File: src/rtl/mul_share_scheduler.sv
// Shares one shift-and-add multiplier between two valid/ready requesters (round-robin grant).
// Optional build macro MUL_EARLY_TERM_EN ends the add/shift sequence once the multiplier is zero.
module mul_share_scheduler #(
  parameter int W = 8
) (
  input  logic           i_clk,
  input  logic           i_rst_n,
  input  logic           req0_valid,
  input  logic [W-1:0]   req0_a,
  input  logic [W-1:0]   req0_b,
  output logic           req0_ready,
  input  logic           req1_valid,
  input  logic [W-1:0]   req1_a,
  input  logic [W-1:0]   req1_b,
  output logic           req1_ready,
  output logic           res_valid,
  output logic [2*W-1:0] res_data,
  output logic           res_id,
  input  logic           res_ready,
  output logic           busy,
  output logic [1:0]     o_state
);

  localparam int CW = $clog2(W + 1);

  typedef enum logic [1:0] {
    IDLE = 2'd0,
    CALC = 2'd1,
    DONE = 2'd2
  } state_t;

  state_t         r_state;
  state_t         w_next;
  logic [W-1:0]   r_a;
  logic [2*W-1:0] r_bsh;
  logic [2*W-1:0] r_acc;
  logic [CW-1:0]  r_cnt;
  logic           r_id;
  logic           r_last;

  logic           w_grant0;
  logic           w_grant1;
  logic           w_accept;
  logic           w_exit;

  // On a tie the requester that did not win last time gets the core.
  assign w_grant0 = req0_valid & (~req1_valid | r_last);
  assign w_grant1 = req1_valid & (~req0_valid | ~r_last);
  assign w_accept = (r_state == IDLE) & (w_grant0 | w_grant1);

`ifdef MUL_EARLY_TERM_EN
  assign w_exit = (r_cnt == CW'(W)) | (r_a == '0);
`else
  assign w_exit = (r_cnt == CW'(W));
`endif

  // NOTE: sequential state uses non-blocking (<=) so every flop samples pre-edge values.
  always_ff @(posedge i_clk or negedge i_rst_n) begin
    if (!i_rst_n) r_state <= IDLE;
    else          r_state <= w_next;
  end

  // NOTE: default assignment first so no path leaves w_next unassigned (no latch).
  always_comb begin
    w_next = r_state;
    unique case (r_state)
      IDLE:    if (w_accept) w_next = CALC;
      CALC:    if (w_exit) w_next = DONE;
      DONE:    if (res_ready) w_next = IDLE;
      default: w_next = IDLE;
    endcase
  end

  always_comb begin
    req0_ready = 1'b0;
    req1_ready = 1'b0;
    res_valid  = 1'b0;
    res_data   = '0;
    res_id     = 1'b0;
    busy       = 1'b0;
    o_state    = r_state;
    unique case (r_state)
      IDLE: begin
        req0_ready = w_grant0;
        req1_ready = w_grant1;
      end
      CALC: busy = 1'b1;
      DONE: begin
        busy      = 1'b1;
        res_valid = 1'b1;
        res_data  = r_acc;
        res_id    = r_id;
      end
      default: ;
    endcase
  end

  // Datapath: load on acceptance, one add/shift step per CALC cycle that does not exit.
  always_ff @(posedge i_clk or negedge i_rst_n) begin
    if (!i_rst_n) begin
      r_a    <= '0;
      r_bsh  <= '0;
      r_acc  <= '0;
      r_cnt  <= '0;
      r_id   <= 1'b0;
      r_last <= 1'b1;
    end else if (w_accept) begin
      r_a    <= w_grant1 ? req1_a : req0_a;
      r_bsh  <= {{W{1'b0}}, (w_grant1 ? req1_b : req0_b)};
      r_acc  <= '0;
      r_cnt  <= '0;
      r_id   <= w_grant1;
      r_last <= w_grant1;
    end else if ((r_state == CALC) && !w_exit) begin
      if (r_a[0]) r_acc <= r_acc + r_bsh;
      r_a   <= r_a >> 1;
      r_bsh <= r_bsh << 1;
      r_cnt <= r_cnt + 1'b1;
    end
  end

endmodule

File: config.mk
export PLATFORM = asap7
export DESIGN_NAME = mul_share_scheduler
export DESIGN_NICKNAME = d
export VERILOG_FILES = /design/src/rtl/mul_share_scheduler.sv
export SDC_FILE = /design/constraint.sdc
export NUM_CORES = 1
export LEC_CHECK = 0
export ABC_AREA = 1
export BUFFER_PORTS_ARGS = -buffer_cell BUFx2_ASAP7_75t_R
export CAP_MARGIN = 20
export CORE_ASPECT_RATIO = 0.5
export CORE_MARGIN = 1
export CORE_UTILIZATION = 35
export CORNER = WC
export CTS_BUF_LIST = BUFx4_ASAP7_75t_R BUFx8_ASAP7_75t_R
export CTS_CLUSTER_DIAMETER = 8
export DETAILED_ROUTE_END_ITERATION = 10
export SETUP_SLACK_MARGIN = 30.0
export SLEW_MARGIN = 10
export SYNTH_ARGS = -nofsm -noshare
export SYNTH_HDL_FRONTEND = slang
export SYNTH_SLANG_ARGS = --single-unit
File: constraint.sdc
# times in ps, capacitances in fF
create_clock -name i_clk -period 500 [get_ports i_clk]
set_input_delay 75 -clock i_clk [delete_from_list [all_inputs] [get_ports i_clk]]
set_output_delay 75 -clock i_clk [all_outputs]
set_load 0.5 [all_outputs]
**Yosys cells after proc, flatten, opt, wreduce, memory -nomap -nowiden**

Cells that the tools add are included.

- Register bits: 48
- Output and inout bits: 23

- Bitwise operators: 9
- Add/sub/neg operators: 2
- Reduce and logical (&&, ||, !) cells: 8
- Equal/unequal tests: 6
- Muxes and demuxes: 21

Operators with widths:

| kind | number |
|---|---|
| 2-to-1 mux 16 bit | 6 |
| 2-to-1 mux 8 bit | 4 |
| adder 16 bit | 1 |
| 2-to-1 mux 4 bit | 2 |
| 2-to-1 mux 2 bit | 3 |
| != test 2 bit, second input constant | 3 |
| one-hot mux 2 bit (3 select lines) | 1 |
| 2-to-1 mux 1 bit | 5 |
| adder 4 x 1 -> 4 bit, second input constant | 1 |
| == test 4 bit, second input constant | 1 |
| nonzero test 2 bit | 2 |
| bitwise AND 1 bit | 3 |
| inverter 1 bit | 3 |
| OR 1 bit | 3 |
| AND reduction 3 bit | 1 |
| == test 2 x 1 -> 1 bit, second input constant | 1 |
| == test 2 bit, second input constant | 1 |
| zero test 2 bit | 1 |
| AND reduction 2 bit | 1 |
| OR reduction 2 bit | 1 |
| logical AND 1 bit | 1 |
| zero test 1 bit | 1 |

**Depth between registers and ports, before layout**

Gate-level depths: netlist (run 1).

- Depth after elaboration: 7
- Depth in mapped cells: 10
- Depth with buffers taken out: 9

**Least setup slack after synthesis (run 1)**

OpenSTA, ideal clock, no wires.

- Kind: register to register
- From: register r_acc[0]
- To: register r_acc[12]
- Stages on the path, launching flop included: 9
- Buffers on the path: 0
- Period minus slack after synthesis: 407.1 ps
- Library setup time: 36.4 ps
- Data required time: 463.6 ps
- Data arrival time: 370.7 ps
- Path slack: 92.9 ps
- Cells stage by stage: DFFASRHQNx1 > NOR2x1 > FAx1 > NOR2x1 > OAI21x1 > NOR2x1 > OAI21x1 > OAI21x1 > OAI21x1

- Word-level cells in the longest chain between the ends: 4

RTL lines:

| element | RTL line | RTL |
|---|---|---|
| from (decl) | 36 | `logic [2*W-1:0] r_acc;` |
| from (signal assigned) | 115 | `if (r_a[0]) r_acc <= r_acc + r_bsh;` |
| adder 16 bit | 115 |  |
| 2-to-1 mux 16 bit | 115 |  |
| 2-to-1 mux 16 bit | 114 | `end else if ((r_state == CALC) && !w_exit) begin` |
| 2-to-1 mux 16 bit | 107 | `end else if (w_accept) begin` |

No other way between the ends. The select of a mux whose other input is x is not followed.
A chain may end at the register's enable or synchronous reset.

**Worst setup path in the final report (run 1)**

- From: register r_state[0] (netlist: o_state[0])
- To: output res_data[4]

- Word-level cells in the longest chain between the ends: 2

RTL lines:

| element | RTL line | RTL |
|---|---|---|
| from (decl) | 32 | `state_t r_state;` |
| from (signal assigned) | 60 | `else r_state <= w_next;` |
| == test 2 bit | 82 | `unique case (r_state)` |
| 2-to-1 mux 16 bit | 82 |  |
| to (decl) | 17 | `output logic [2*W-1:0] res_data,` |

No other way between the ends.

==> results.toml, run 1 <==
[floorplan]
std_cell_rows = 33
die_x_um = 20.2
start_util = 0.359
dieHeight_um = 11.1
dieArea_sq_um = 225
coreArea_sq_um = 162
io_pins = 60

[yosys]
synth-main-ff-cell = "DFFASRHQNx1"
synth_area_leaders = "DFFASRHQNx1, OAI21x1, NAND2x1, AO21x1, NOR2x1"
yosysWarningCount = 1
post-synth-top-area-cell = "DFFASRHQNx1"
syn-instance-count = 468
synth_seq_cells = 48
ys_types = 33
synth_top_area_frac = 0.312
avgSynthCellArea_sq_um = 0.124
syn-cell-area_sq_um = 58.3
seq_area_frac_synth = 0.312
async_flop_share = 1.00

[sta]
maxSlewHeadroom = 0.472
maxSlewViolCount = 0
hold_violations = 0
fmax_ghz = 2.21
rsz0062_at_grt = "true"
fin_crit_sh = 0.903
worst_slew_pin_slew_ps = 169
finalSetupViolCount = 0
whs_ps = 9.57
setup_ws_ps = 48.5
period_minus_slack_ps = 452
setup_tns_ps = 0
skew_ps = 5.83

[worst_setup_path]
end_kind = "output pin"
cp_max_fo = 16
critical_path_class = "register to output pin"
critPathLaunchType = "register"
cp.arrival_ps = 377
worstPathRequired_ps = 425

[cts]
clock_sinks = 48
cts_buffers = 5
clk_latency_ps = 86
cts_tree = "done"
cts_max_path_buffers = 2
root_buffer = "BUFx4"
cts.clk_slew.worst_paths_ps = 45
postCtsHoldBufs = 0
h-tree-depth = 2

[grt]
grt_pass1_vias = 3910
grt_max_degree = 38
grt_pass1_wl_um = 1910
gr-total-overflow = 0
grt_usage = 0.0665

[layout]
design_area_sq_um = 66.3
final_common_cell = "INVx1"
num-nets-final = 606
drive_gt1_frac = 0.255
antennaDiodeCount = 0
fillers = 900
finalNonFillerCells = 635
most-common-layout-cells = "INVx1, BUFx2, OAI21x1, DFFASRHQNx1, TIEHIx1"
multi_input_area_sq_um = 34.1
syn2layout_area_growth_pct = 13.8
regArea_sq_um = 18.2

[placed_design]
dp_slack_ps = 51.7
io_buffers = 59
place_congestion = 0.577
post-dp-hpwl_um = 955
place_area_sq_um = 64.9
dp_cells = 624

[drt]
wirelength_um = 1190
num_vias = 4158
via_per_inst = 6.55
routedWlPerCell_um = 1.87
drtIter0Drc = 46
drc = 0
firstDrtPassIters = 2
postRouteAntennaNets = 0

[hold_path]
min_path_type = "primary input to async pin"

[run]
cap_violations = 0

[power_and_ir_drop]
power_leakage_uw = 0.668
vdd_drop_max_v = 0.00217
p_per_area_mw_per_mm2 = 10500

[status]
outcome = "finished clean"
==> critical path: stages (launching register included) <==
cell	delay (ps)
DFFASRHQNx1	106
BUFx6f	47
INVx1	25
NOR2x1	35
INVx2	25
NOR2x1	17
BUFx2	34
==> metal layers <==
metal | wire length [um] | up-vias | part of all wire | track usage
M3 | 535 | 176 | 0.45 | 0.123
M6 | 0 | 0 | 0 | 0
M1 | - | 1662 | - | -
M7 | 0 | - | 0 | 0
M4 | 86 | 33 | 0.073 | 0.0192
M5 | 25 | 0 | 0.021 | 0.0124
M2 | 538 | 2287 | 0.45 | 0.168
==> flip-flops by register name, summed over array words and instances (netlist names) <==
name and flops:
r_a 8, r_id 1, r_bsh 16, o_state 2, r_acc 16, r_cnt 4
r_last 1
==> power by group <==
part           total (uW)  switching (uW)  internal, uW  leakage, uW
Combinational         455             251           203        0.552
Clock                48.6            31.8          16.9       0.0123
Sequential            191            54.3           137        0.104
Total                 695             337           357        0.668
==> cell families after synthesis <==
group                    Yosys count  share of synthesized area
AND/OR/NAND/NOR                  134                      0.206
other                              1                   0.000751
buffers and inverters            103                      0.101
adder cells (fa/ha/maj)            2                    0.00576
AO/OA/AOI/OAI                    152                      0.297
flip-flops                        48                      0.312
XOR/XNOR                          28                     0.0771
==> what timing repair did <==
item	CTS	global route
endpoints found under the setup margin	4	23
pin swaps	0	1
setup buffers	1	2
hold endpoints to repair	0	0
resized for setup	4	2
==> area by class of cell <==
type	count	area share
Multi-Input combinational cell	316	0.515
Sequential cell	48	0.274
Timing Repair Buffer	73	0.0840
Inverter	76	0.0514
Tie cell	48	0.0317
Tap cell	66	0.0290
Clock buffer	5	0.00769
Clock inverter	3	0.00703
==> final timing paths <==
path	slack, ps	cells past startpoint	startpoint	to
min in group i_clk	19	3	res_ready	o_state[1]$_DFFE_PN0P_
hold reg to reg	82	1	r_a[2]$_DFFE_PN0P_	r_a[2]$_DFFE_PN0P_
setup reg to reg	54	8	o_state[0]$_DFFE_PN0P_	r_acc[11]$_DFFE_PN0P_
setup / recovery	48	6	o_state[0]$_DFFE_PN0P_	res_data[4]
hold / removal	10	1	i_rst_n	r_bsh[9]$_DFFE_PN0P_
max in group asynchronous	342	2	i_rst_n	r_acc[7]$_DFFE_PN0P_
==> through the flow <==
| step | utilization | total power (uW) |
|---|---|---|
| after global routing | 0.409 | 729 |
| after global placement | 0.401 | 639 |
| after floorplan | - | 599 |
| after CTS | 0.407 | 693 |
| after detailed placement | 0.401 | 642 |
| final | 0.409 | 695 |
==> cell usage after synthesis (2+ instances only) <==
library cell / number
OAI21x1: 56
OAI22x1: 7
AO22x1: 4
OR3x1: 4
AOI21x1: 23
AND3x1: 24
XNOR2x2: 9
OA21x2: 4
XOR2x2: 19
AOI22x1: 14
BUFx6f: 2
OR2x2: 4
NOR2x1: 37
AND2x2: 16
BUFx2: 11
INVx1: 73
NOR2x2: 3
AO21x1: 40
BUFx3: 13
NAND2x1: 44
DFFASRHQNx1: 48
INVx2: 2
(Power assumes the default switching activity.)
==> run 2, diff against run 1 <==
--- a/config.mk
+++ b/config.mk
@@ -13,8 +13,9 @@
 export CORE_UTILIZATION = 35
 export CORNER = WC
 export CTS_BUF_LIST = BUFx4_ASAP7_75t_R BUFx8_ASAP7_75t_R
-export CTS_CLUSTER_DIAMETER = 8
 export DETAILED_ROUTE_END_ITERATION = 10
+export PLACE_DENSITY_LB_ADDON = 0.05
+export RECOVER_POWER = 25
 export SETUP_SLACK_MARGIN = 30.0
 export SLEW_MARGIN = 10
 export SYNTH_ARGS = -nofsm -noshare
==> results.toml, run 2 (synthesized netlist as in run 1, its figures left out) <==
[drt]
wirelength_um = 1290
num_vias = 4193
drtIter0Drc = 75
routedWlPerCell_um = 2.01
firstDrtPassIters = 3
via_per_inst = 6.55
drc = 0
postRouteAntennaNets = 0

[grt]
grt_usage = 0.0708
grt_max_degree = 26
gr-total-overflow = 0
grt_pass1_vias = 3832
grt_pass1_wl_um = 1990

[worst_setup_path]
cp_max_fo = 6
cp.arrival_ps = 374
r2r_end = "r_acc[8]$_DFFE_PN0P_"
r2r_cells = 7
regToRegSetupSlack_ps = 59
slowest_delay_ps = 101
worstPathRequired_ps = 425
critPathLaunchType = "register"
cp_slowest_cell = "DFFASRHQNx1"
end_kind = "output pin"
crit_start = "o_state[0]$_DFFE_PN0P_"
crit_buf_inv = 4
r2r_start = "r_cnt[0]$_DFFE_PN0P_"
cp_top_family = "buffers and inverters"
critical_path_class = "register to output pin"
path_cells = "BUFx2 > INVx1 > NOR2x1 > INVx2 > NOR2x1 > BUFx2"
cp.depth = 6
cp-endpoint = "res_data[4]"

[sta]
whs_ps = 4.34
setup_tns_ps = 0
setup_ws_ps = 50.7
fmax_ghz = 2.23
skew_ps = 7.68
rsz0062_at_grt = "false"
worst_slew_pin_slew_ps = 189
finalSetupViolCount = 0
hold_violations = 0
maxSlewHeadroom = 0.409
fin_crit_sh = 0.899
period_minus_slack_ps = 449
maxSlewViolCount = 0

[layout]
drive_gt1_frac = 0.261
fillers = 899
most-common-layout-cells = "BUFx2, INVx1, OAI21x1, DFFASRHQNx1, TIEHIx1"
syn2layout_area_growth_pct = 14.2
num-nets-final = 611
reg_top3 = "r_acc: 16 flops, r_bsh: 16 flops, r_a: 8 flops"
fin_util = 0.410
antennaDiodeCount = 0
final_common_cell = "BUFx2"

[placed_design]
post-dp-hpwl_um = 1030
place_congestion = 0.567
io_buffers = 59
dp_slack_ps = 48.0

[power_and_ir_drop]
p_per_area_mw_per_mm2 = 10600
vdd_drop_max_v = 0.00185
power_leakage_uw = 0.674

[floorplan]
start_util = 0.359
io_pins = 60
die_x_um = 20.2
coreArea_sq_um = 162
dieArea_sq_um = 225
std_cell_rows = 33
dieHeight_um = 11.1

[cts]
root_buffer = "BUFx4"
clock_sinks = 48
h-tree-depth = 2
postCtsHoldBufs = 0
cts_tree = "done"
clk_latency_ps = 89
cts.clk_slew.worst_paths_ps = 48
cts_max_path_buffers = 2
cts_buffers = 5

[hold_path]
min_path_type = "primary input to async pin"

[run]
cap_violations = 0

[status]
outcome = "finished clean"
[run 2: per-layer routing]
metal,vias to the layer above,wire [um],track usage
M3,147,544,0.122
M4,31,88,0.0248
M7,-,0,0
M5,0,21,0.0114
M2,2343,631,0.188
M1,1672,-,-
M6,0,0,0
[run 2: report_power, final]
| part | internal, uW | switching, uW |
|---|---|---|
| combinational | 205 | 258 |
| clock | 17.0 | 33.1 |
| sequential | 137 | 51.8 |
[run 2: worst min path at each step]
stage                       startpoint                 end  slack, ps  depth (start not counted)
floorplan                      i_rst_n  r_last$_DFFE_PN1P_         32                          0
global placement    r_a[4]$_DFFE_PN0P_  r_a[4]$_DFFE_PN0P_         82                          1
detailed placement  r_a[6]$_DFFE_PN0P_  r_a[6]$_DFFE_PN0P_         82                          1
CTS                            i_rst_n    r_id$_DFFE_PN0P_          9                          1
global route                   i_rst_n    r_id$_DFFE_PN0P_          7                          1
finish                         i_rst_n    r_id$_DFFE_PN0P_          4                          1
[run 2: layout make-up]
cell class | instances | area (sq um) | share of cell area
inverters | 76 | 3.43 | 0.0515
clock inverters | 3 | 0.277 | 0.00416
tie cells | 48 | 2.10 | 0.0316
flip-flops and latches | 48 | 18.2 | 0.274
repair buffers | 78 | 5.93 | 0.0892
multi-input cells | 316 | 34.1 | 0.513
clock buffers | 5 | 0.510 | 0.00767
well taps | 66 | 1.92 | 0.0289
[run 2: repair_timing]
action / in CTS / in global routing
gates resized for setup: 2 / 1
gates cloned: 0 / 0
setup endpoints to repair: 6 / 8
setup buffers: 2 / 2
[run 2: through the flow]
step                      instances  power [uW]  area, sq um
final                           640         702         66.5
after global routing            640         739         66.5
after CTS                       638         704         66.3
after detailed placement        628         652         65.3
after global placement          628         652         65.3
after floorplan                 515         599         60.3
